This design was run with modified .lib files in place of the original ASAP7 PDK's. Gate delays, capacitances and power were changed (see the excerpt below), so these are not the results of the original ASAP7. The PDK's .lef, .gds and wire RC files are unchanged.

==> src/rtl/uart_tx_framer.sv <==
// Purpose : UART serial transmitter; 4-entry byte FIFO, MSB-first framing, optional parity, 1/2 stop bits, RTS/CTS.
// Latency : byte pushed at edge E into an empty FIFO while idle and clear to send -> start bit on DATA_OUT after edge E+1.
// Backpr. : DATA_READY drops while the FIFO holds 4 bytes; CTS gates only the start of a frame, never truncates one.
//
// Ports:
//   Clock, Reset          single clock, synchronous active-high reset
//   DATA_IN/DATA_VALID    byte write request; accepted when DATA_READY is high
//   DATA_READY            FIFO not full (combinational from the occupancy count)
//   CTS / RTS             flow control toward the receiver (active only when mode bit [4] is set)
//   DATA_OUT              serial line, idle high
//   BUSY                  high while a frame is on the line
// Mode byte uses the receiver's encoding so both link ends share one constant:
//   [7:6] baud select, [5] 1=one stop bit, [4] flow control, [3:2] data bits 5..8, [1] odd parity, [0] parity enable
module uart_tx_framer #(
   parameter logic [7:0]  modos_de_operacao = 8'h00,
   parameter int unsigned div_override      = 0
) (
   input  logic       Clock,
   input  logic       Reset,
   input  logic [7:0] DATA_IN,
   input  logic       DATA_VALID,
   output logic       DATA_READY,
   input  logic       CTS,
   output logic       RTS,
   output logic       DATA_OUT,
   output logic       BUSY
);

   // ---------------------------------------------------------------
   // Static configuration decoded from the mode byte
   // ---------------------------------------------------------------
   localparam logic [1:0]  BAUD_SEL  = modos_de_operacao[7:6];
   localparam logic        ONE_STOP  = modos_de_operacao[5];
   localparam logic        FLOW_EN   = modos_de_operacao[4];
   localparam logic [1:0]  DBITS_SEL = modos_de_operacao[3:2];
   localparam logic        PAR_ODD   = modos_de_operacao[1];
   localparam logic        PAR_EN    = modos_de_operacao[0];

   localparam logic [15:0] TABLE_DIV = (BAUD_SEL == 2'b00) ? 16'd10416 :
                                       (BAUD_SEL == 2'b01) ? 16'd5208  :
                                       (BAUD_SEL == 2'b10) ? 16'd2604  : 16'd868;
   localparam logic [15:0] PERIOD    = (div_override != 0) ? 16'(div_override) : TABLE_DIV;
   localparam logic [15:0] CNT_LAST  = PERIOD - 16'd1;
   localparam logic [3:0]  NBITS     = 4'd5 + {2'b00, DBITS_SEL};
   localparam logic [3:0]  LAST_BIT  = NBITS - 4'd1;

   typedef enum logic [2:0] {
      S_IDLE,
      S_START,
      S_DATA,
      S_PARITY,
      S_STOP1,
      S_STOP2
   } state_t;

   // ---------------------------------------------------------------
   // Byte FIFO
   // ---------------------------------------------------------------
   logic [7:0]  r_mem [4];
   logic [1:0]  r_wp;
   logic [1:0]  r_rp;
   logic [2:0]  r_count;

   // ---------------------------------------------------------------
   // Framer state
   // ---------------------------------------------------------------
   state_t      r_state;
   logic [15:0] r_cnt;
   logic [3:0]  r_bit;
   logic [7:0]  r_shift;
   logic        r_par;
   logic        r_data_out;
   logic        r_busy;
   logic        r_rts;

   logic        w_push;
   logic        w_pop;
   logic        w_start_ok;
   logic        w_last;
   logic        w_eof;
   logic        w_busy_nxt;
   logic [2:0]  w_count_nxt;
   logic [7:0]  w_head;

   assign DATA_READY  = (r_count != 3'd4);
   assign w_push      = DATA_VALID && DATA_READY;
   assign w_head      = r_mem[r_rp];
   assign w_start_ok  = (r_count != 3'd0) && (!FLOW_EN || CTS);
   assign w_last      = (r_cnt == CNT_LAST);
   // Final edge of a frame: last period of the last stop bit.
   assign w_eof       = w_last && (((r_state == S_STOP1) && ONE_STOP) || (r_state == S_STOP2));
   // A byte leaves the FIFO either from idle or chained straight onto the previous frame.
   assign w_pop       = w_start_ok && ((r_state == S_IDLE) || w_eof);
   assign w_count_nxt = r_count + {2'b00, w_push} - {2'b00, w_pop};
   assign w_busy_nxt  = (r_state == S_IDLE) ? w_start_ok : !(w_eof && !w_start_ok);

   assign DATA_OUT    = r_data_out;
   assign BUSY        = r_busy;
   assign RTS         = r_rts;

   always_ff @(posedge Clock) begin
      if (Reset) begin
         r_wp    <= 2'd0;
         r_rp    <= 2'd0;
         r_count <= 3'd0;
      end else begin
         if (w_push) begin
            r_mem[r_wp] <= DATA_IN;
            r_wp        <= r_wp + 2'd1;
         end
         if (w_pop) begin
            r_rp <= r_rp + 2'd1;
         end
         r_count <= w_count_nxt;
      end
   end

   always_ff @(posedge Clock) begin
      if (Reset) begin
         r_state    <= S_IDLE;
         r_cnt      <= 16'd0;
         r_bit      <= 4'd0;
         r_shift    <= 8'd0;
         r_par      <= 1'b0;
         r_data_out <= 1'b1;
         r_busy     <= 1'b0;
         r_rts      <= 1'b0;
      end else begin
         // RTS registered from the next-cycle FIFO occupancy and busy state.
         r_rts <= FLOW_EN && ((w_count_nxt != 3'd0) || w_busy_nxt);

         if (r_state == S_IDLE) begin
            r_cnt <= 16'd0;
            if (w_start_ok) begin
               r_shift    <= w_head;
               r_par      <= 1'b0;
               r_state    <= S_START;
               r_data_out <= 1'b0;
               r_busy     <= 1'b1;
            end
         end else if (!w_last) begin
            r_cnt <= r_cnt + 16'd1;
         end else begin
            r_cnt <= 16'd0;
            case (r_state)
               S_START: begin
                  r_state    <= S_DATA;
                  r_data_out <= r_shift[7];
                  r_par      <= r_par ^ r_shift[7];
                  r_shift    <= {r_shift[6:0], 1'b0};
                  r_bit      <= 4'd0;
               end
               S_DATA: begin
                  if (r_bit == LAST_BIT) begin
                     if (PAR_EN) begin
                        r_state    <= S_PARITY;
                        // Accumulator already holds every sent data bit.
                        r_data_out <= r_par ^ PAR_ODD;
                     end else begin
                        r_state    <= S_STOP1;
                        r_data_out <= 1'b1;
                     end
                  end else begin
                     r_data_out <= r_shift[7];
                     r_par      <= r_par ^ r_shift[7];
                     r_shift    <= {r_shift[6:0], 1'b0};
                     r_bit      <= r_bit + 4'd1;
                  end
               end
               S_PARITY: begin
                  r_state    <= S_STOP1;
                  r_data_out <= 1'b1;
               end
               S_STOP1, S_STOP2: begin
                  if ((r_state == S_STOP1) && !ONE_STOP) begin
                     r_state    <= S_STOP2;
                     r_data_out <= 1'b1;
                  end else if (w_start_ok) begin
                     // Next byte chained with no idle gap.
                     r_shift    <= w_head;
                     r_par      <= 1'b0;
                     r_state    <= S_START;
                     r_data_out <= 1'b0;
                     r_busy     <= 1'b1;
                  end else begin
                     r_state    <= S_IDLE;
                     r_data_out <= 1'b1;
                     r_busy     <= 1'b0;
                  end
               end
               default: begin
                  r_state    <= S_IDLE;
                  r_data_out <= 1'b1;
                  r_busy     <= 1'b0;
               end
            endcase
         end
      end
   end

endmodule
==> config.mk <==
export PLATFORM = asap7
export DESIGN_NAME = uart_tx_framer
export DESIGN_NICKNAME = d
export VERILOG_FILES = /design/src/rtl/uart_tx_framer.sv
export SDC_FILE = /design/constraint.sdc
export NUM_CORES = 1
export LEC_CHECK = 0
export BC_NLDM_LIB_FILES = /design/modified/asap7sc7p5t_AO_RVT_FF_nldm_211120.lib /design/modified/asap7sc7p5t_INVBUF_RVT_FF_nldm_220122.lib /design/modified/asap7sc7p5t_OA_RVT_FF_nldm_211120.lib /design/modified/asap7sc7p5t_SIMPLE_RVT_FF_nldm_211120.lib /design/modified/asap7sc7p5t_SEQ_RVT_FF_nldm_220123.lib
export BUFFER_PORTS_ARGS = -buffer_cell BUFx2_ASAP7_75t_R
export CORE_UTILIZATION = 30
export CORNER = BC
export CTS_CLUSTER_SIZE = 20
export DETAILED_ROUTE_END_ITERATION = 10
export PLACE_DENSITY = 0.48
export REMOVE_ABC_BUFFERS = 1
export SYNTH_ARGS = -nofsm -noshare
export SYNTH_HDL_FRONTEND = slang
export SYNTH_SLANG_ARGS = --single-unit
==> constraint.sdc <==
# times in ps, capacitances in fF
create_clock -name Clock -period 305 [get_ports Clock]
set_input_delay 45.75 -clock Clock [delete_from_list [all_inputs] [get_ports Clock]]
set_output_delay 45.75 -clock Clock [all_outputs]
set_load 10 [all_outputs]
==> asap7_excerpts/config.mk <==
# From asap7/config.mk (excerpt)
# The design's config.mk overrides what is set with ?=.
export DONT_USE_CELLS          = *x1p*_ASAP7* *xp*_ASAP7*
export DONT_USE_CELLS          += SDF* ICG*
export PLACE_DENSITY ?= 0.60
export MIN_ROUTING_LAYER       ?= M2
export MIN_CLK_ROUTING_LAYER   ?= M4
export MAX_ROUTING_LAYER       ?= M7
==> asap7_excerpts/tech.lef <==
# From asap7/lef/asap7_tech_1x_201209.lef (excerpt)
LAYER M1
  TYPE ROUTING ;
  DIRECTION VERTICAL ;
  PITCH 0.036 ;
  WIDTH 0.018 ;
END M1
LAYER M2
  TYPE ROUTING ;
  DIRECTION HORIZONTAL ;
  WIDTH 0.018 ;
  PITCH 0.045 0.036 ;
END M2
LAYER M3
  TYPE ROUTING ;
  DIRECTION VERTICAL ;
  PITCH 0.036 ;
  WIDTH 0.018 ;
END M3
LAYER M4
  TYPE ROUTING ;
  DIRECTION HORIZONTAL ;
  PITCH 0.048 ;
  WIDTH 0.024 ;
END M4
LAYER M5
  TYPE ROUTING ;
  DIRECTION VERTICAL ;
  PITCH 0.048 ;
  WIDTH 0.024 ;
END M5
LAYER M6
  TYPE ROUTING ;
  DIRECTION HORIZONTAL ;
  PITCH 0.064 ;
  WIDTH 0.032 ;
END M6
LAYER M7
  TYPE ROUTING ;
  DIRECTION VERTICAL ;
  PITCH 0.064 ;
  WIDTH 0.032 ;
  TYPE ROUTING ;
  DIRECTION VERTICAL ;
END M7
# From asap7/lef/asap7sc7p5t_28_R_1x_220121a.lef (excerpt)
SITE asap7sc7p5t
  CLASS CORE ;
  SIZE 0.054 BY 0.270 ;
END asap7sc7p5t
==> asap7_excerpts/setRC.tcl <==
# From asap7/setRC.tcl (excerpt)
# kohm/um and fF/um, for estimates until the routed wires are extracted.
set_layer_rc -layer M2 -resistance 4.62311E-02 -capacitance 1.84542E-01
set_layer_rc -layer M3 -resistance 3.63251E-02 -capacitance 1.53955E-01
set_layer_rc -layer M4 -resistance 2.03083E-02 -capacitance 1.89434E-01
set_layer_rc -layer M5 -resistance 1.93005E-02 -capacitance 1.71593E-01
set_layer_rc -layer M6 -resistance 1.18619E-02 -capacitance 1.76146E-01
set_layer_rc -layer M7 -resistance 1.25311E-02 -capacitance 1.47030E-01
set_wire_rc -signal -resistance 3.23151E-02 -capacitance 1.73323E-01
set_wire_rc -clock -resistance 5.13971E-02 -capacitance 1.44549E-01
==> asap7_excerpts/modified/cells.lib <==
/* Modified .lib (not the original ASAP7 values) */
/* An excerpt, not the whole library; the values are the modified ones that the flow read. Cells:
   for some kinds of gate, the type with the most instances after synthesis of run 1. Some cells of
   the worst setup path after layout of run 1 are included. Delay tables are given for some arcs of
   that path, cut to the rows and columns near its slews and loads. Where several tables fit an
   arc's edges, the slowest sets its delay; tables that set no delay on this path are left out. The
   other tables are samples, cut to their first index points. All files have the units and
   conditions of the first. Everything else is left out. */
/* /design/modified/asap7sc7p5t_AO_RVT_FF_nldm_211120.lib (modified) */
library (asap7sc7p5t_AO_RVT_FF_nldm_211120) {
  delay_model : table_lookup;
  capacitive_load_unit (1,ff);
  leakage_power_unit : "1pW";
  time_unit : "1ps";
  voltage_unit : "1V";
  input_threshold_pct_fall : 50;
  input_threshold_pct_rise : 50;
  nom_voltage : 0.77;
  output_threshold_pct_fall : 50;
  output_threshold_pct_rise : 50;
  slew_lower_threshold_pct_fall : 10;
  slew_lower_threshold_pct_rise : 10;
  slew_upper_threshold_pct_fall : 90;
  slew_upper_threshold_pct_rise : 90;
  lu_table_template (delay_template_7x7_x1) {
    variable_1 : input_net_transition;
    variable_2 : total_output_net_capacitance;
  }
  power_lut_template (power_template_7x7_x1) {
    variable_1 : input_transition_time;
    variable_2 : total_output_net_capacitance;
  }
  cell (AO21x1_ASAP7_75t_R) {
    area : 0.08748;
    leakage_power () {
      value : 93.4972;
    }
    pin (Y) {
      direction : output;
      function : "(A1 * A2) + (B)";
      timing () {
        related_pin : "A1";
        timing_sense : positive_unate;
        timing_type : combinational;
        cell_rise (delay_template_7x7_x1) {
          index_1 ("5, 10");
          index_2 ("0.72, 1.44");
          values ( \
            "8.12163, 9.6199", \
            "8.69992, 10.2006" \
          );
        }
      }
      internal_power () {
        related_pin : "B";
        when : "(!A1 * !A2)";
        rise_power (power_template_7x7_x1) {
          index_1 ("5, 10, 20");
          index_2 ("0.72, 1.44, 2.88");
          values ( \
            "0.0959135, 0.100426, 0.104339", \
            "0.0913081, 0.0950211, 0.0990713", \
            "0.0886116, 0.0919773, 0.0962546" \
          );
        }
      }
    }
    pin (A1) {
      direction : input;
      capacitance : 0.725409;
    }
    pin (A2) {
      direction : input;
      capacitance : 0.741982;
    }
    pin (B) {
      direction : input;
      capacitance : 0.742322;
    }
  }
}
/* /design/modified/asap7sc7p5t_INVBUF_RVT_FF_nldm_220122.lib (modified) */
library (asap7sc7p5t_INVBUF_RVT_FF_nldm_211120) {
  lu_table_template (delay_template_7x7_x1) {
    variable_1 : input_net_transition;
    variable_2 : total_output_net_capacitance;
  }
  cell (BUFx2_ASAP7_75t_R) {
    area : 0.0729;
    leakage_power () {
      value : 102.635;
    }
    pin (Y) {
      direction : output;
      function : "A";
      timing () {
        related_pin : "A";
        timing_sense : positive_unate;
        timing_type : combinational;
        cell_rise (delay_template_7x7_x1) {
          index_1 ("5, 10");
          index_2 ("1.44, 2.88");
          values ( \
            "8.21312, 9.69331", \
            "9.2, 10.6764" \
          );
        }
      }
    }
    pin (A) {
      direction : input;
      capacitance : 0.755925;
    }
  }
  cell (INVx1_ASAP7_75t_R) {
    area : 0.04374;
    leakage_power () {
      value : 30.6592;
    }
    pin (Y) {
      direction : output;
      function : "!A";
      timing () {
        related_pin : "A";
        timing_sense : negative_unate;
        timing_type : combinational;
        cell_rise (delay_template_7x7_x1) {
          index_1 ("20, 40, 80");
          index_2 ("0.72, 1.44");
          values ( \
            "7.47025, 9.93696", \
            "9.96104, 13.2321", \
            "13.3884, 17.8796" \
          );
        }
      }
    }
    pin (A) {
      direction : input;
      capacitance : 0.970877;
    }
  }
}
/* /design/modified/asap7sc7p5t_OA_RVT_FF_nldm_211120.lib (modified) */
library (asap7sc7p5t_OA_RVT_FF_nldm_211120) {
  lu_table_template (delay_template_7x7_x1) {
    variable_1 : input_net_transition;
    variable_2 : total_output_net_capacitance;
  }
  cell (OA21x2_ASAP7_75t_R) {
    area : 0.10206;
    leakage_power () {
      value : 107.738;
    }
    pin (Y) {
      direction : output;
      function : "(A1 * B) + (A2 * B)";
    }
    pin (A1) {
      direction : input;
      capacitance : 0.729661;
    }
    pin (A2) {
      direction : input;
      capacitance : 0.765218;
    }
    pin (B) {
      direction : input;
      capacitance : 0.750859;
    }
  }
  cell (OA31x2_ASAP7_75t_R) {
    area : 0.2187;
    pin (Y) {
      direction : output;
      function : "(A1 * B1) + (A2 * B1) + (A3 * B1)";
      timing () {
        related_pin : "A3";
        timing_sense : positive_unate;
        timing_type : combinational;
        cell_rise (delay_template_7x7_x1) {
          index_1 ("20, 40");
          index_2 ("1.44, 2.88");
          values ( \
            "14.149, 15.8429", \
            "16.9014, 18.6252" \
          );
        }
      }
    }
    pin (A1) {
      direction : input;
      capacitance : 1.15269;
    }
    pin (A2) {
      direction : input;
      capacitance : 1.15778;
    }
    pin (A3) {
      direction : input;
      capacitance : 1.36725;
    }
    pin (B1) {
      direction : input;
      capacitance : 0.656274;
    }
  }
}
/* /design/modified/asap7sc7p5t_SIMPLE_RVT_FF_nldm_211120.lib (modified) */
library (asap7sc7p5t_SIMPLE_RVT_FF_nldm_250407) {
  lu_table_template (delay_template_7x7) {
    variable_1 : input_net_transition;
    variable_2 : total_output_net_capacitance;
  }
  power_lut_template (power_template_7x7) {
    variable_1 : input_transition_time;
    variable_2 : total_output_net_capacitance;
  }
  cell (AND2x2_ASAP7_75t_R) {
    area : 0.08748;
    cell_leakage_power : 62.1449;
    leakage_power () {
      value : 62.1449;
    }
    pin (Y) {
      direction : output;
      function : "(A * B)";
    }
    pin (A) {
      direction : input;
      capacitance : 0.72953;
    }
    pin (B) {
      direction : input;
      capacitance : 0.744344;
    }
  }
  cell (AND4x1_ASAP7_75t_R) {
    area : 0.10206;
    pin (Y) {
      direction : output;
      function : "(A * B * C * D)";
      timing () {
        related_pin : "A";
        timing_sense : positive_unate;
        timing_type : combinational;
        cell_rise (delay_template_7x7) {
          index_1 ("20, 40");
          index_2 ("2.88, 5.76");
          values ( \
            "31.9942, 40.8237", \
            "36.1711, 45.1473" \
          );
        }
      }
    }
    pin (A) {
      direction : input;
      capacitance : 0.848291;
    }
    pin (B) {
      direction : input;
      capacitance : 0.791878;
    }
    pin (C) {
      direction : input;
      capacitance : 0.789623;
    }
    pin (D) {
      direction : input;
      capacitance : 0.812772;
    }
  }
  cell (FAx1_ASAP7_75t_R) {
    area : 0.20412;
    cell_leakage_power : 116.344;
    leakage_power () {
      value : 116.344;
    }
    pin (CON) {
      direction : output;
      function : "(!A * !B) + (!A * !CI) + (!B * !CI)";
      timing () {
        related_pin : "CI";
        timing_sense : negative_unate;
        timing_type : combinational;
        when : "(!A * B)";
        cell_rise (delay_template_7x7) {
          index_1 ("20, 40");
          index_2 ("0.72, 1.44, 2.88, 5.76");
          values ( \
            "12.7671, 15.5289, 20.9487, 31.6253", \
            "16.3567, 19.715, 25.4571, 36.1387" \
          );
        }
      }
    }
    pin (SN) {
      direction : output;
      function : "(A * B * !CI) + (A * !B * CI) + (!A * B * CI) + (!A * !B * !CI)";
    }
    pin (A) {
      direction : input;
      capacitance : 3.02405;
    }
    pin (B) {
      direction : input;
      capacitance : 3.31813;
    }
    pin (CI) {
      direction : input;
      capacitance : 2.44391;
    }
  }
  cell (NAND2x1_ASAP7_75t_R) {
    area : 0.08748;
    cell_leakage_power : 91.2785;
    leakage_power () {
      value : 91.2785;
    }
    pin (Y) {
      direction : output;
      function : "(!A) + (!B)";
      timing () {
        related_pin : "A";
        timing_sense : negative_unate;
        timing_type : combinational;
        cell_rise (delay_template_7x7) {
          index_1 ("5, 10, 20");
          index_2 ("0.72, 1.44, 2.88");
          values ( \
            "4.96316, 6.24461, 8.73555", \
            "6.01215, 7.30125, 9.80915", \
            "7.86835, 9.40218, 12.009" \
          );
        }
      }
      internal_power () {
        related_pin : "B";
        rise_power (power_template_7x7) {
          index_1 ("5, 10, 20");
          index_2 ("0.72, 1.44, 2.88");
          values ( \
            "0.139856, 0.152907, 0.16485", \
            "0.127557, 0.13888, 0.152052", \
            "0.123209, 0.129983, 0.139071" \
          );
        }
      }
    }
    pin (A) {
      direction : input;
      capacitance : 1.45662;
    }
    pin (B) {
      direction : input;
      capacitance : 1.45874;
    }
  }
  cell (NOR2x1_ASAP7_75t_R) {
    area : 0.08748;
    cell_leakage_power : 38.0745;
    leakage_power () {
      value : 38.0745;
    }
    pin (Y) {
      direction : output;
      function : "(!A * !B)";
      timing () {
        related_pin : "B";
        timing_sense : negative_unate;
        timing_type : combinational;
        cell_fall (delay_template_7x7) {
          index_1 ("5, 10, 20");
          index_2 ("1.44, 2.88, 5.76");
          values ( \
            "7.28446, 10.6186, 17.106", \
            "8.70943, 12.076, 18.6047", \
            "10.9694, 14.9859, 21.6108" \
          );
        }
      }
    }
    pin (A) {
      direction : input;
      capacitance : 1.32912;
    }
    pin (B) {
      direction : input;
      capacitance : 1.34711;
    }
  }
  cell (OR2x2_ASAP7_75t_R) {
    area : 0.08748;
    cell_leakage_power : 103.595;
    leakage_power () {
      value : 103.595;
    }
    pin (Y) {
      direction : output;
      function : "(A) + (B)";
      timing () {
        related_pin : "A";
        timing_sense : positive_unate;
        timing_type : combinational;
        cell_rise (delay_template_7x7) {
          index_1 ("5, 10, 20");
          index_2 ("1.44, 2.88");
          values ( \
            "13.7124, 15.9734", \
            "15.2106, 17.4659", \
            "18.0345, 20.2896" \
          );
        }
      }
    }
    pin (A) {
      direction : input;
      capacitance : 0.843955;
    }
    pin (B) {
      direction : input;
      capacitance : 0.840902;
    }
  }
  cell (TIELOx1_ASAP7_75t_R) {
    area : 0.04374;
    cell_leakage_power : 1.70049;
    leakage_power () {
      value : 1.70049;
    }
    pin (L) {
      direction : output;
      function : "0";
    }
  }
  cell (XNOR2x2_ASAP7_75t_R) {
    area : 0.16038;
    cell_leakage_power : 132.754;
    leakage_power () {
      value : 132.754;
    }
    pin (Y) {
      direction : output;
      function : "(A * B) + (!A * !B)";
      timing () {
        related_pin : "B";
        timing_sense : negative_unate;
        timing_type : combinational;
        when : "!A";
        cell_fall (delay_template_7x7) {
          index_1 ("10, 20, 40");
          index_2 ("1.44, 2.88");
          values ( \
            "14.9409, 16.4428", \
            "16.0488, 17.5516", \
            "17.5817, 19.0706" \
          );
        }
      }
    }
    pin (A) {
      direction : input;
      capacitance : 1.56925;
    }
    pin (B) {
      direction : input;
      capacitance : 1.47079;
    }
  }
}
/* /design/modified/asap7sc7p5t_SEQ_RVT_FF_nldm_220123.lib (modified) */
library (asap7sc7p5t_SEQ_RVT_FF_nldm_220123) {
  lu_table_template (delay_template_7x7) {
    variable_1 : input_net_transition;
    variable_2 : total_output_net_capacitance;
  }
  power_lut_template (passive_power_template_7x1) {
    variable_1 : input_transition_time;
  }
  cell (DFFHQNx1_ASAP7_75t_R) {
    area : 0.2916;
    leakage_power () {
      value : 167.275;
    }
    pin (QN) {
      direction : output;
      function : "IQN";
      timing () {
        related_pin : "CLK";
        timing_sense : non_unate;
        timing_type : rising_edge;
        cell_fall (delay_template_7x7) {
          index_1 ("10, 20");
          index_2 ("2.88, 5.76");
          values ( \
            "33.1831, 40.0046", \
            "35.2698, 42.0934" \
          );
        }
      }
    }
    pin (CLK) {
      direction : input;
      capacitance : 0.736034;
      internal_power () {
        when : "(!D * !QN)";
        fall_power (passive_power_template_7x1) {
          index_1 ("5, 10, 20");
          values ( \
            "0.59125, 0.586477, 0.58223" \
          );
        }
      }
    }
    pin (D) {
      direction : input;
      capacitance : 0.876103;
    }
    ff (IQN,IQNN) {
      clocked_on : "CLK";
      next_state : "!D";
    }
  }
}
(results with the modified .lib)
Word-level counts from Yosys, hierarchy flattened
Memory sizes are Yosys's and may differ from the RTL's. A register that Yosys moved wholly into a read port is not among the register bits.
Index checks and enable logic that the tools add are counted.
{"block": "op_classes", "n_eq_ne": 14, "addsub": 6, "bitwise": 1, "n_reduce_logical": 17, "muxes": 33}
{"cell": "8-bit two-way mux", "n": 5}
{"cell": "8-bit case mux with 3 select lines", "n": 1}
{"cell": "16-bit by 1-bit adder with 16-bit output (second input constant)", "n": 1}
{"cell": "16-bit by 14-bit equality test with 1-bit output (second input constant)", "n": 1}
{"cell": "1-bit two-way mux", "n": 15}
{"cell": "3-bit two-way mux", "n": 5}
{"cell": "3-bit != test (second input constant)", "n": 4}
{"cell": "3-bit case mux with 4 select lines", "n": 1}
{"cell": "4-bit AND reduction", "n": 3}
{"cell": "4-bit case mux with 2 select lines", "n": 1}
{"cell": "3-bit by 2-bit equality test with 1-bit output (second input constant)", "n": 2}
{"cell": "3-bit equality test (second input constant)", "n": 2}
{"cell": "3-bit OR reduction", "n": 2}
{"cell": "2-bit by 1-bit adder with 2-bit output (second input constant)", "n": 2}
{"cell": "4-bit by 1-bit adder with 4-bit output (second input constant)", "n": 1}
{"cell": "4-bit by 3-bit equality test with 1-bit output (second input constant)", "n": 1}
{"cell": "2-bit two-way mux", "n": 2}
{"cell": "4-bit two-way mux", "n": 1}
{"cell": "2-bit != test (second input constant)", "n": 2}
{"cell": "2-bit nonzero test", "n": 2}
{"cell": "4-bit nonzero test", "n": 1}
{"cell": "3-bit by 1-bit adder with 3-bit output", "n": 1}
{"cell": "3-bit by 1-bit equality test with 1-bit output (second input constant)", "n": 1}
{"cell": "1-bit logical AND", "n": 3}
{"cell": "other kinds (11)", "n": 11}
{"block": "word_totals", "register_bits": 40, "output_inout_bits": 4, "input_bits": 12, "mem_bits_rw": 32, "mem_count": 1, "word_cells": 81}
{"memory": "r_mem", "depth": 4, "word_bits": 8, "read_ports": 1, "rd_clocked_by_memory_dff": 1, "wr": 1, "line": "59", "source": "logic [7:0] r_mem [4];"}

Longest topological paths before layout
Gate-level depths: netlist of run 1.
{"block": "depth", "depth_word": 6, "ltp_mapped": 11, "depth_no_buf": 10}

Least setup slack after synthesis of run 1
OpenSTA, ideal clock, no wires.
{"block": "synth_timing", "path_kind": "register to register", "startpoint": "register r_count[1]", "endpoint": "register r_count[2]", "setup_ps": 11.7, "required_time_ps": 293.3, "arrival_time_ps": 213.4, "path_slack_ps": 80.0, "n_path_buf": 0, "stages_incl_launch_ff": 11, "synth_period_minus_slack_ps": 225.0, "cell_sequence": "DFFHQNx1 AND3x1 OR3x1 OR2x2 AO21x1 AND2x2 NOR2x1 FAx1 XNOR2x2 XNOR2x2 AND2x2"}
{"block": "synth_via", "elab_chain_cells": 4, "word_cells_on_any_way": 6, "cone_classes": "add/sub (2); eq/ne (1); reduce/logical (3)"}
{"element": "start, declared", "line": "62", "source": "logic [2:0] r_count;"}
{"element": "start signal, assigned", "line": "114", "source": "r_count <= w_count_nxt;"}
{"element": "3-bit != test", "line": "85", "source": "assign DATA_READY = (r_count != 3'd4);"}
{"element": "1-bit logical AND", "line": "86", "source": "assign w_push = DATA_VALID && DATA_READY;"}
{"element": "3-bit by 1-bit adder with 3-bit output", "line": "94", "source": "assign w_count_nxt = r_count + {2'b00, w_push} - {2'b00, w_pop};"}
{"element": "3-bit by 1-bit subtractor with 3-bit output (*)", "line": "94"}
Every way passes the cells marked *; elsewhere a longest branch is shown, timed or not.
A chain may end at the register's enable or synchronous reset.

Final worst setup path of run 1
{"block": "layout_timing", "startpoint": "register r_cnt[7]", "endpoint": "register r_count[2]"}
{"block": "layout_via", "elab_chain_cells": 5}
{"element": "start, declared", "line": "68", "source": "logic [15:0] r_cnt;"}
{"element": "start signal, assigned", "line": "142", "source": "r_cnt <= r_cnt + 16'd1;"}
{"element": "16-bit by 14-bit equality test with 1-bit output", "line": "89", "source": "assign w_last = (r_cnt == CNT_LAST);"}
{"element": "1-bit logical AND", "line": "91", "source": "assign w_eof = w_last && (((r_state == S_STOP1) && ONE_STOP) || (r_state == S_STOP2));"}
{"element": "1-bit logical OR", "line": "93", "source": "assign w_pop = w_start_ok && ((r_state == S_IDLE) || w_eof);"}
{"element": "1-bit logical AND", "line": "93"}
{"element": "3-bit by 1-bit subtractor with 3-bit output", "line": "94"}
Every way passes these cells.

The excerpt's cells in the synthesized netlist of run 1
{"cell": "DFFHQNx1", "n": 74, "total_area_um2": 21.578}
{"cell": "AO21x1", "n": 49, "total_area_um2": 4.287}
{"cell": "NAND2x1", "n": 39, "total_area_um2": 3.412}
{"cell": "NOR2x1", "n": 33, "total_area_um2": 2.887}
{"cell": "AND2x2", "n": 27, "total_area_um2": 2.362}
{"cell": "INVx1", "n": 25, "total_area_um2": 1.094}
{"cell": "BUFx2", "n": 22, "total_area_um2": 1.604}
{"cell": "OA21x2", "n": 21, "total_area_um2": 2.143}
{"cell": "OR2x2", "n": 14, "total_area_um2": 1.225}
{"cell": "AND4x1", "n": 7, "total_area_um2": 0.714}
{"cell": "XNOR2x2", "n": 6, "total_area_um2": 0.962}
{"cell": "OA31x2", "n": 2, "total_area_um2": 0.437}
{"cell": "FAx1", "n": 1, "total_area_um2": 0.204}
{"cell": "TIELOx1", "n": 1, "total_area_um2": 0.044}
{"cell": "other types (23)", "n": 89, "total_area_um2": 10.162}
{"cell": "total", "n": 410, "total_area_um2": 53.115}

Slew, load and delay along the final worst setup path of run 1
Extracted parasitics: loads include the wires, and delays are computed at the effective capacitance, not at the whole load.
{"block": "layout_path_start", "path_kind": "register to register", "launch_clk_at_ps": 32.1}
{"cell": "DFFHQNx1", "arc": "CLK->QN", "edges": "rise->fall", "wire_delay_in_ps": 0.0, "in_slew_ps": 14.9, "fanout": 5, "load_fF": 5.37, "cell_delay_ps": 39.9}
{"cell": "INVx1", "arc": "A->Y", "edges": "fall->rise", "wire_delay_in_ps": 0.3, "in_slew_ps": 29.2, "fanout": 1, "load_fF": 0.85, "cell_delay_ps": 9.1}
{"cell": "AND4x1", "arc": "C->Y", "edges": "rise->rise", "wire_delay_in_ps": 0.1, "in_slew_ps": 10.7, "fanout": 3, "load_fF": 4.17, "cell_delay_ps": 34.9}
{"cell": "AND4x1", "arc": "A->Y", "edges": "rise->rise", "wire_delay_in_ps": 0.6, "in_slew_ps": 33.3, "fanout": 3, "load_fF": 3.78, "cell_delay_ps": 37.2}
{"cell": "OA31x2", "arc": "A3->Y", "edges": "rise->rise", "wire_delay_in_ps": 0.6, "in_slew_ps": 31.0, "fanout": 2, "load_fF": 2.33, "cell_delay_ps": 16.6}
{"cell": "AND2x2", "arc": "B->Y", "edges": "rise->rise", "wire_delay_in_ps": 0.3, "in_slew_ps": 8.2, "fanout": 2, "load_fF": 2.25, "cell_delay_ps": 17.7}
{"cell": "NOR2x1", "arc": "B->Y", "edges": "rise->fall", "wire_delay_in_ps": 0.1, "in_slew_ps": 11.7, "fanout": 1, "load_fF": 2.61, "cell_delay_ps": 11.8}
{"cell": "FAx1", "arc": "CI->CON", "edges": "fall->rise", "wire_delay_in_ps": 0.2, "in_slew_ps": 22.6, "fanout": 1, "load_fF": 1.57, "cell_delay_ps": 16.5}
{"cell": "XNOR2x2", "arc": "B->Y", "edges": "rise->fall", "wire_delay_in_ps": 0.1, "in_slew_ps": 25.5, "fanout": 1, "load_fF": 1.47, "cell_delay_ps": 16.4}
{"cell": "XNOR2x2", "arc": "B->Y", "edges": "fall->rise", "wire_delay_in_ps": 0.1, "in_slew_ps": 5.3, "fanout": 1, "load_fF": 1.08, "cell_delay_ps": 11.5}
{"cell": "AND2x2", "arc": "B->Y", "edges": "rise->rise", "wire_delay_in_ps": 0.1, "in_slew_ps": 4.7, "fanout": 1, "load_fF": 0.91, "cell_delay_ps": 14.2}
{"block": "layout_capture", "arrival_time_ps": 260.6, "required_time_ps": 330.9, "path_slack_ps": 70.4}

(results with the modified .lib)
==> results of run 1 <==
[synthesized netlist by cell type, types with 2 or more instances]
master	instances	area, um2
XOR2x2	4	0.642
OA211x2	15	1.75
OAI21x1	5	0.583
INVx1	25	1.09
OA21x2	21	2.14
NOR2x1	33	2.89
XNOR2x2	6	0.962
AOI21x1	5	0.583
DFFHQNx1	74	21.6
AND5x1	2	0.233
BUFx2	22	1.60
OR2x2	14	1.22
OAI22x1	6	0.875
OR3x1	9	0.787
OR2x4	2	0.233
AO21x1	49	4.29
NAND2x1	39	3.41
OR5x2	2	0.262
OA31x2	2	0.437
AND2x2	27	2.36
AND3x1	25	2.19
AND4x1	7	0.714
OR3x4	2	0.262
[final cells by class]
class / instances / area [um2] / share of cell area, %
Multi-Input combinational cell: 287 / 28.6 / 50.0
Sequential cell: 74 / 21.6 / 37.7
Clock buffer: 13 / 1.30 / 2.26
Clock inverter: 3 / 0.277 / 0.483
Tie cell: 1 / 0.0437 / 0.0763
Timing Repair Buffer: 20 / 1.56 / 2.72
Inverter: 25 / 1.09 / 1.91
Tap cell: 96 / 2.80 / 4.89
[cell families after synthesis]
kind of cell    Yosys count  synth area share (%)
compound gates          106                  21.0
xor+xnor                 11                  3.35
fa+ha+maj                 1                 0.384
buf+inv                  48                  5.35
flops                    74                  40.6
other cells               1                0.0823
simple gates            169                  29.2
[layout by cell type (no fill, tap or decap), types with 2 or more instances in the layout]
cell      count
OR2x2        14
OAI21x1       5
INVx1        25
DFFHQNx1     74
AO21x1       49
OA211x2      15
OAI22x1       6
NOR2x1       33
OR3x1         9
OR5x2         2
BUFx2        15
AND3x1       25
AOI21x1       5
BUFx4         9
BUFx4f        2
OR3x4         2
XOR2x2        4
AND5x1        2
OR2x4         2
AND4x1        7
NAND2x1      39
BUFx3         7
OA31x2        2
INVx5         2
AND2x2       27
XNOR2x2       6
OA21x2       21
[through the flow]
step	utilization [%]	total power [mW]	setup WS (ps)	hold WS, ps	cells
after floorplan	-	1.28	61.0	32.2	387
after global placement	32.5	1.36	70.1	32.8	503
after detailed placement	32.5	1.36	68.7	32.7	503
after CTS	33.4	1.61	70.2	21.3	519
after global routing	33.4	1.67	64.1	20.8	519
final	33.4	1.60	70.4	22.7	519
[registers in the layout (all words and copies together), names as in the netlist, 2 cells and up, named ones only]
| signal | cells |
|---|---|
| r_mem | 32 |
| r_cnt | 16 |
| r_shift | 8 |
| r_bit | 4 |
| r_count | 3 |
| r_state | 3 |
| r_rp | 2 |
| r_wp | 2 |
[worst max-delay path: cells and delay by family, from the launching register on]
family | cells | cell delay, ps
AOI/OAI and AO/OA | 1 | 17
xor gates and xnor gates | 2 | 28
adders and majority gates | 1 | 17
DFF | 1 | 40
and+or+nand+nor | 5 | 116
buffers and inverters | 1 | 9
[where the power goes]
part	switching, mW	internal [mW]	total, mW
sequential	0.121	0.475	0.596
clock	0.179	0.0690	0.248
combinational	0.429	0.327	0.756
total	0.729	0.871	1.60
[worst paths after layout]
path,endpoint,slack [ps],cells after the start
max,r_count[2]$_SDFF_PP0_,70,10
min,r_mem[1][7]$_DFFE_PP_,23,2
max reg2reg,r_count[2]$_SDFF_PP0_,70,10
min reg2reg,r_mem[3][7]$_DFFE_PP_,33,2
[per-layer routing]
metal,GRT usage [%],vias up
M1,-,1400
M2,12.2,1863
M3,9.14,85
M4,1.35,22
M5,2.24,0
M6,0,0
M7,0,-
==> qor.yml, run 1 <==
yosysSeqAreaShare_pct: 40.6
crit_path_max_fanout: 5
async_reset_ff_share_pct: 0
syn_avg_cell_area_um2: 0.130
final_max_slew_viol_count: 0
hold_buffers: 0
synth_warnings: 1
grt_usage_pct: 5.07
place_congestion: 0.529
die_area_um2: 234
io_buffers: 13
clkSinkCount: 74
post-cts-setup-buffers: 0
fin_skew_ps: 2.73
syn_area_um2: 53.1
synth_seq_cells: 74
grt_pass1_wl_mm: 1.49
wl_m2_um: 432
min_period_ps: 235
slew_headroom_pct: 66.4
cp_slowest_stage_delay_ps: 40
crit_path_top_delay_cell: "DFFHQNx1"
overflow: 0
clkTransAtPathRegs_ps: 15
num_rows: 48
ios: 16
min_from: "DATA_IN[7]"
place_area_um2: 55.7
drc: 0
dr.first_iter.drc_count: 62
cts_tree: "done"
critPathLaunch: "r_cnt[7]$_SDFF_PP0_"
initial_core_util_pct: 31.0
routed_wl_um: 910
cap_violations: 0
core_area_um2: 171
fmax_mhz: 4260
regToRegStartpoint: "r_cnt[7]$_SDFF_PP0_"
via_per_inst: 6.49
synthCells: 410
leakagePower_nw: 35.4
max-vdd-ir-drop_mv: 4.55
wl_m3_um: 406
n_antenna_cell: 0
h-tree-depth: 3
ant_nets: 0
final_hold_viol_count: 0
min_period_over_period_pct: 76.9
drive_gt1_share_pct: 32.2
ys.flop_type: "DFFHQNx1"
n_fill_cell: 807
finalSetupViolCount: 0
top_layer: "M5"
cts_resized: 0
dp.final_hpwl_um: 623
worstSkewPairLatency_ps: 32
crit_type: "register to register"
tightest_slew_ps: 108
die_y_um: 15.3
clock-root-buffer: "BUFx4"
synth_cell_types: 37
cp-end-kind: "register"
powerDensity_nw_per_um2: 27900
numCtsBuffers: 9
grt_max_degree: 23
die_x_um: 15.3
dr_wl_m4_um: 40
critPathLaunchType: "register"
postLayoutCellArea_um2: 57.3
cp_data_arrival_time_ps: 261
rsz0062_at_grt: "no"
dr.pass1.iters: 3
crit_required_ps: 331
area_growth_pct: 7.88
final_nets: 431
hold_path.class: "primary input to register"
vias: 3370
wire_per_inst_um: 1.75
grt_pass1_vias: 3134
clock_path_buffers: 2
status: "complete, no violations"
path_cells: "INVx1 > AND4x1 > AND4x1 > OA31x2 > AND2x2 > NOR2x1 > FAx1 > XNOR2x2 > XNOR2x2 > AND2x2"
tns_ps: 0
Note: power is estimated with default switching activity, not from simulation.
==> run 2, diff against run 1 <==
--- a/config.mk
+++ b/config.mk
@@ -11,7 +11,7 @@
 export CORNER = BC
 export CTS_CLUSTER_SIZE = 20
 export DETAILED_ROUTE_END_ITERATION = 10
-export PLACE_DENSITY = 0.48
+export PLACE_DENSITY = 0.49
 export REMOVE_ABC_BUFFERS = 1
 export SYNTH_ARGS = -nofsm -noshare
 export SYNTH_HDL_FRONTEND = slang
==> constraint.sdc (replaced) <==
# times in ps, capacitances in fF
create_clock -name Clock -period 193 [get_ports Clock]
set_input_delay 28.95 -clock Clock [delete_from_list [all_inputs] [get_ports Clock]]
set_output_delay 28.95 -clock Clock [all_outputs]
set_load 10 [all_outputs]
(results with the modified .lib)
==> run 2 against run 1 <==
The flow now finishes with violations (setup timing); final area up 7.8%; cell count is 8.9% higher; global-route usage increased by 0.27 points; routed wire length up 4.1%; critical path type unchanged; largest power group unchanged.
==> qor.yml, run 2 (same netlist as run 1, synthesis figures left out) <==
io_buffers: 13  # unchanged
vias: 3513  # +4.2%
cap_violations: 0  # unchanged
switching_share_pct: 45.8  # +0.20 points
final_cell_mix: "DFFHQNx1, BUFx3, AO21x1"
hold_buffers: 0  # unchanged
finalSetupViolCount: 4  # +4
path_buf_inv: 0  # -1
wire_per_inst_um: 1.68  # -4.4%
timing.rr.end: "r_count[2]$_SDFF_PP0_"
grt_pass1_wl_mm: 1.59  # +6.8%
leakagePower_nw: 42.4  # +20%
final_max_slew_viol_count: 0  # unchanged
powerDensity_nw_per_um2: 42500  # +52%
via_per_inst: 6.22  # -4.2%
cp_data_arrival_time_ps: 230  # -31 ps
postLayoutCellArea_um2: 61.8  # +7.8%
critPathLaunchType: "register"
clock-root-buffer: "BUFx4"
pwr-share-seq_pct: 34.5  # -2.7 points
violations: "setup timing"
routed_wl_um: 947  # +4.1%
final_hold_viol_count: 0  # unchanged
min_period_ps: 203  # -31.2 ps
min_from: "DATA_IN[2]"
crit_type: "register to register"
cts_tree: "done"
num_rows: 48  # unchanged
holdPathStages: 2  # unchanged
fin_skew_ps: 2.68  # -0.0425 ps
initial_core_util_pct: 31.0  # unchanged
r2r_slack_ps: -10  # -81 ps
final_common_cell: "DFFHQNx1"
n_antenna_cell: 0  # unchanged
place_area_um2: 59.4  # +6.6%
grt_max_degree: 21  # -8.7%
grt_pass1_vias: 3420  # +9.1%
numCtsBuffers: 9  # unchanged
max-vdd-ir-drop_mv: 7.69  # +69%
area_growth_pct: 16.3
regToRegStartpoint: "r_cnt[14]$_SDFF_PP0_"
core_area_um2: 171  # unchanged
regMostFlops: "r_mem"
hold_path.class: "primary input to register"
status: "finished with violations"
clkTransAtPathRegs_ps: 16  # about the same
dr.pass1.iters: 3  # unchanged
overflow: 0  # unchanged
p_int_mw: 1.42  # +64%
crit_required_ps: 219  # -112 ps
drc: 0  # unchanged
die_y_um: 15.3  # unchanged
clkSinkCount: 74  # unchanged
dr.first_iter.drc_count: 60  # -3.2%
crit_path_top_delay_cell: "DFFHQNx1"
slew_headroom_pct: 76.4  # +10 points
worstSkewPairLatency_ps: 33  # about the same
hold_path_end: "r_mem[0][2]$_DFFE_PP_"
cp-end-kind: "register"
crit_family: "simple AND/OR/NAND/NOR gates"
rsz0062_at_grt: "yes"
h-tree-depth: 3  # unchanged
fmax_mhz: 4920  # +15%
p_sw_mw: 1.20  # +65%
largest_register_ff_count: 32  # unchanged
clock_path_buffers: 2  # unchanged
ant_nets: 0  # unchanged
fin_ws_ps: -10.4  # -80.8 ps
p_clk_share_pct: 14.8  # -0.7 points
top_regs: "r_mem x32, r_cnt x16, r_shift x8"
dp.final_hpwl_um: 655  # +5.2%
path_cells: "AND2x2 > AND3x1 > AND4x1 > OA31x2 > AND2x4 > NOR2x2 > FAx1 > XNOR2x2 > XNOR2x2 > AND2x4"
final_nets: 478  # +11%
tightest_slew_ps: 75.6  # -31.9 ps
die_x_um: 15.3  # unchanged
share_comb_of_total_power_pct: 50.7  # +3.4 points
place_congestion: 0.510  # -3.6%
finalPower_mw: 2.63  # +64%
drive_gt1_share_pct: 39.0  # +6.9 points
min_period_over_period_pct: 105  # +28 points
cp_slowest_stage_delay_ps: 31  # -8 ps
ios: 16  # unchanged
die_area_um2: 234  # unchanged
grt_usage_pct: 5.34  # +0.27 points
reg2regPathDepth: 10  # unchanged
crit_path_max_fanout: 2  # -3
run 2: cell count changes in the layout (fill, tap and decap cells not counted), moves of 2 or more:
cell    change
AND2x2      -2
BUFx4f      -2
AND2x4      +2
BUFx2       -2
BUFx6f      +2
BUFx3      +45
run 2: worst register-to-register path, delay by kind of cell (launching register included):
kind                       cells  stage delay [ps]
AOI/OAI and AO/OA              1               16
DFF                            1               31
adders and majority gates      1               14
and+or+nand+nor                6              108
xor gates and xnor gates       2               28
run 2: per-stage QoR:
step / instances / hold WS, ps / worst slack, ps / setup TNS [ps] / util, %
after global routing: 565 / 3.02 / -14.8 / -43.7 / 36.0
after floorplan: 387 / 24.6 / -51.0 / -414 / -
final: 565 / 5.28 / -10.4 / -26.9 / 36.0
after global placement: 544 / 32.8 / -17.1 / -60.9 / 34.7
after detailed placement: 544 / 32.7 / -19.1 / -68.1 / 34.7
after CTS: 562 / 4.01 / -11.0 / -29.6 / 35.9
run 2: power by group through the flow:
stage,Combinational (mW),Clock [mW],Sequential (mW)
after floorplan,1.05,0,0.970
after global placement,1.31,0,0.923
after detailed placement,1.32,0,0.923
after CTS,1.34,0.400,0.907
after global routing,1.40,0.415,0.918
final,1.33,0.390,0.905
run 2: worst max path at each step:
stage,cells after the start,slack (ps),start,end
after floorplan,10,-51,r_state[1]$_SDFFE_PP0P_,r_count[2]$_SDFF_PP0_
after detailed placement,10,-19,r_cnt[1]$_SDFF_PP0_,r_count[2]$_SDFF_PP0_
after global routing,10,-15,r_cnt[14]$_SDFF_PP0_,r_count[2]$_SDFF_PP0_
after global placement,10,-17,r_cnt[15]$_SDFF_PP0_,r_count[2]$_SDFF_PP0_
final,10,-10,r_cnt[14]$_SDFF_PP0_,r_count[2]$_SDFF_PP0_
after CTS,10,-11,r_cnt[2]$_SDFF_PP0_,r_count[2]$_SDFF_PP0_
run 2: layer usage:
metal	GRT usage [%]	wire [um]	vias up
M7	0	0	-
M5	2.30	27	0
M6	0	0	0
M1	-	-	1495
M3	9.72	433	74
M4	1.32	41	24
M2	12.9	445	1920
run 2: layout make-up:
cell class / count / area, um2
Fill cell: 857 / 110
Multi-Input combinational cell: 287 / 28.8
Sequential cell: 74 / 21.6
Timing Repair Buffer: 67 / 5.79
Tap cell: 96 / 2.80
Inverter: 25 / 1.09
Clock buffer: 9 / 0.919
Clock inverter: 6 / 0.714
Tie cell: 1 / 0.0437
run 2: repair_timing:
action	CTS	global route
gates resized for setup	3	0
setup endpoints to repair	5	5
pin swaps	11	3
endpoints found under the hold margin	0	0
setup buffers	3	3
gates cloned	0	0
==> run 3, diff against run 2 <==
--- a/config.mk
+++ b/config.mk
@@ -7,6 +7,7 @@
 export LEC_CHECK = 0
 export BC_NLDM_LIB_FILES = /design/modified/asap7sc7p5t_AO_RVT_FF_nldm_211120.lib /design/modified/asap7sc7p5t_INVBUF_RVT_FF_nldm_220122.lib /design/modified/asap7sc7p5t_OA_RVT_FF_nldm_211120.lib /design/modified/asap7sc7p5t_SIMPLE_RVT_FF_nldm_211120.lib /design/modified/asap7sc7p5t_SEQ_RVT_FF_nldm_220123.lib
 export BUFFER_PORTS_ARGS = -buffer_cell BUFx2_ASAP7_75t_R
+export CORE_ASPECT_RATIO = 0.6
 export CORE_UTILIZATION = 30
 export CORNER = BC
 export CTS_CLUSTER_SIZE = 20
(results with the modified .lib)
==> run 3 against run 2 <==
The run still ends with setup timing unresolved; maximum frequency shrank 0.65%; die area is 0.73% higher; first-iteration DRC count grew 90%; critical path type unchanged; non-clock buffer count is 1 lower; cell count shrank 3.9%; worst setup slack worse by 1.3 ps; final area fell by 1.3%; sequential cell count unchanged; utilization fell by 0.38 points; combinational power barely moved; register-to-register slack hardly changed; highest routed layer unchanged; clock-buffer cell count increased by 2.
==> qor.yml, run 3 (same netlist as run 1, synthesis figures left out) <==
cp-end-kind: "register"
numCtsBuffers: 9  # unchanged
m2_usage_pct: 13.7  # +0.78 points
slew_headroom_pct: 75.3  # -1.0 points
die_y_um: 12.3  # -20%
dp.final_hpwl_um: 693  # +5.7%
crit_path_top_delay_cell: "DFFHQNx1"
holdPathStages: 2  # unchanged
share_comb_of_total_power_pct: 51.4  # +0.7 points
dr.first_iter.drc_count: 114  # +90%
area_growth_pct: 14.7
hold_path_end: "r_mem[2][1]$_DFFE_PP_"
r2r_slack_ps: -12  # about the same
worstSkewPairLatency_ps: 32  # about the same
drive_gt1_share_pct: 39.0  # unchanged
largest_register_ff_count: 32  # unchanged
finalSetupViolCount: 3  # -1
via_per_inst: 6.52  # +4.8%
fin_ws_ps: -11.7  # -1.34 ps
regMostFlops: "r_mem"
num_rows: 37  # -23%
switching_share_pct: 45.2  # -0.57 points
powerDensity_nw_per_um2: 43300  # +1.8%
status: "finished with violations"
p_sw_mw: 1.19  # -0.76%
top_regs: "r_mem x32, r_cnt x16, r_shift x8"
vias: 3539  # +0.74%
final_hold_viol_count: 0  # unchanged
regToRegStartpoint: "r_cnt[15]$_SDFF_PP0_"
p_int_mw: 1.45  # +1.5%
min_from: "DATA_IN[1]"
dr.pass1.iters: 4  # +1
io_buffers: 13  # unchanged
min_period_ps: 205  # +1.34 ps
grt_pass1_vias: 3361  # -1.7%
max-vdd-ir-drop_mv: 7.36  # -4.3%
clkSinkCount: 74  # unchanged
grt_pass1_wl_mm: 1.58  # -0.69%
clkTransAtPathRegs_ps: 15  # about the same
rsz0062_at_grt: "yes"
min_period_over_period_pct: 106  # +0.69 points
clock-root-buffer: "BUFx4"
overflow: 0  # unchanged
tightest_slew_ps: 78.9  # +3.33 ps
cts_tree: "done"
path_cells: "AND2x2 > AND3x1 > AND4x1 > OA31x2 > AND2x4 > NOR2x2 > FAx1 > XNOR2x2 > XNOR2x2 > AND2x4"
die_x_um: 19.2  # +25%
drc: 0  # unchanged
die_area_um2: 236  # +0.73%
timing.rr.end: "r_count[2]$_SDFF_PP0_"
core_area_um2: 171  # -0.26%
leakagePower_nw: 42.4  # -0.12%
wire_per_inst_um: 1.78  # +6.4%
n_antenna_cell: 0  # unchanged
crit_path_max_fanout: 2  # unchanged
critPathLaunchType: "register"
ant_nets: 0  # unchanged
grt_usage_pct: 5.32  # -0.022 points
grtUsagem3_pct: 9.00  # -0.71 points
pwr-share-seq_pct: 34.3  # -0.2 points
finalCoreUtilization_pct: 35.6  # -0.38 points
fin_skew_ps: 2.67  # -0.00959 ps
place_congestion: 0.540  # +5.9%
grt_max_degree: 21  # unchanged
fmax_mhz: 4880  # -0.65%
clock_path_buffers: 2  # unchanged
cp_data_arrival_time_ps: 231  # about the same
grt-busiest-layer: "M2"
h-tree-depth: 3  # unchanged
hold_path.class: "primary input to register"
ios: 16  # unchanged
p_clk_share_pct: 14.3  # -0.5 points
final_common_cell: "DFFHQNx1"
initial_core_util_pct: 31.1  # +0.082 points
cp_slowest_stage_delay_ps: 32  # about the same
final_max_slew_viol_count: 0  # unchanged
final_cell_mix: "DFFHQNx1, BUFx3, AO21x1"
finalPower_mw: 2.64  # +0.49%
routed_wl_um: 968  # +2.2%
final_nets: 477  # -0.21%
violations: "setup timing"
grtUsagem4_pct: 1.99  # +0.67 points
cap_violations: 0  # unchanged
crit_required_ps: 219  # about the same
reg2regPathDepth: 10  # unchanged
crit_type: "register to register"
==> run 3: changes by cell type in the layout (fill, tap and decap cells not counted) <==
| cell | before | now |
|---|---|---|
| BUFx3 | 52 | 50 |
| BUFx4f | 0 | 2 |
| INVx2 | 1 | 3 |
| BUFx6f | 2 | 3 |
| CKINVDCx5p33 | 1 | 0 |
| INVx3 | 2 | 1 |
| INVx5 | 1 | 0 |
==> run 3: how the worst max path moves through the flow <==
stage / startpoint / endpoint / slack, ps / depth (start not counted)
final: r_cnt[15]$_SDFF_PP0_ / r_count[2]$_SDFF_PP0_ / -12 / 10
after global routing: r_cnt[14]$_SDFF_PP0_ / r_count[2]$_SDFF_PP0_ / -17 / 10
after CTS: r_cnt[14]$_SDFF_PP0_ / r_count[2]$_SDFF_PP0_ / -13 / 10
after detailed placement: r_cnt[15]$_SDFF_PP0_ / r_count[2]$_SDFF_PP0_ / -23 / 10
after global placement: r_cnt[15]$_SDFF_PP0_ / r_count[2]$_SDFF_PP0_ / -22 / 10
after floorplan: r_state[1]$_SDFFE_PP0P_ / r_count[2]$_SDFF_PP0_ / -51 / 10
==> run 3: cell type report <==
cell class	count	area (um2)
sequential	74	21.6
fill	817	110
tie	1	0.0437
tap	74	2.16
multi-input combinational	287	28.8
clock buffer	11	1.15
inverter	25	1.09
timing repair buffer	66	5.76
clock inverter	5	0.335
==> run 3: metal layers <==
| metal | part of all wire, % | routed length, um |
|---|---|---|
| M4 | 5.1 | 49 |
| M6 | 0 | 0 |
| M7 | 0 | 0 |
| M5 | 1.9 | 18 |
| M3 | 41 | 394 |
| M2 | 52 | 506 |
==> run 3: worst max-delay path: cells and delay by family (launching register included) <==
kind,cells,cell delay (ps)
xor+xnor,2,28
compound gates,1,16
fa+ha+maj,1,14
flops,1,32
simple gates,6,107
==> run 3: power by group through the flow <==
stage                     Combinational [mW]  Clock (mW)  Sequential, mW
final                                   1.36       0.378           0.904
after detailed placement                1.34           0           0.922
after CTS                               1.36       0.386           0.906
after global routing                    1.42       0.406           0.915
after floorplan                         1.05           0           0.970
after global placement                  1.33           0           0.921
==> run 3: stage by stage <==
stage / hold slack (ps) / area, um2 / setup TNS [ps] / setup WS (ps) / cells
finish: 6.48 / 60.9 / -23.0 / -11.7 / 543
global route: 4.62 / 60.9 / -35.8 / -16.7 / 543
CTS: 5.45 / 60.8 / -21.4 / -13.0 / 542
detailed placement: 32.8 / 58.8 / -72.1 / -23.5 / 522
global placement: 32.8 / 58.8 / -68.3 / -22.2 / 522
floorplan: 24.6 / 51.4 / -414 / -51.0 / 387
==> run 3: repair_timing <==
action / in CTS / in global routing
hold buffers: 0 / 0
cloned: 0 / 0
endpoints found under the setup margin: 6 / 5
resized for setup: 3 / 1
setup buffers: 4 / 1
pin swaps: 13 / 8
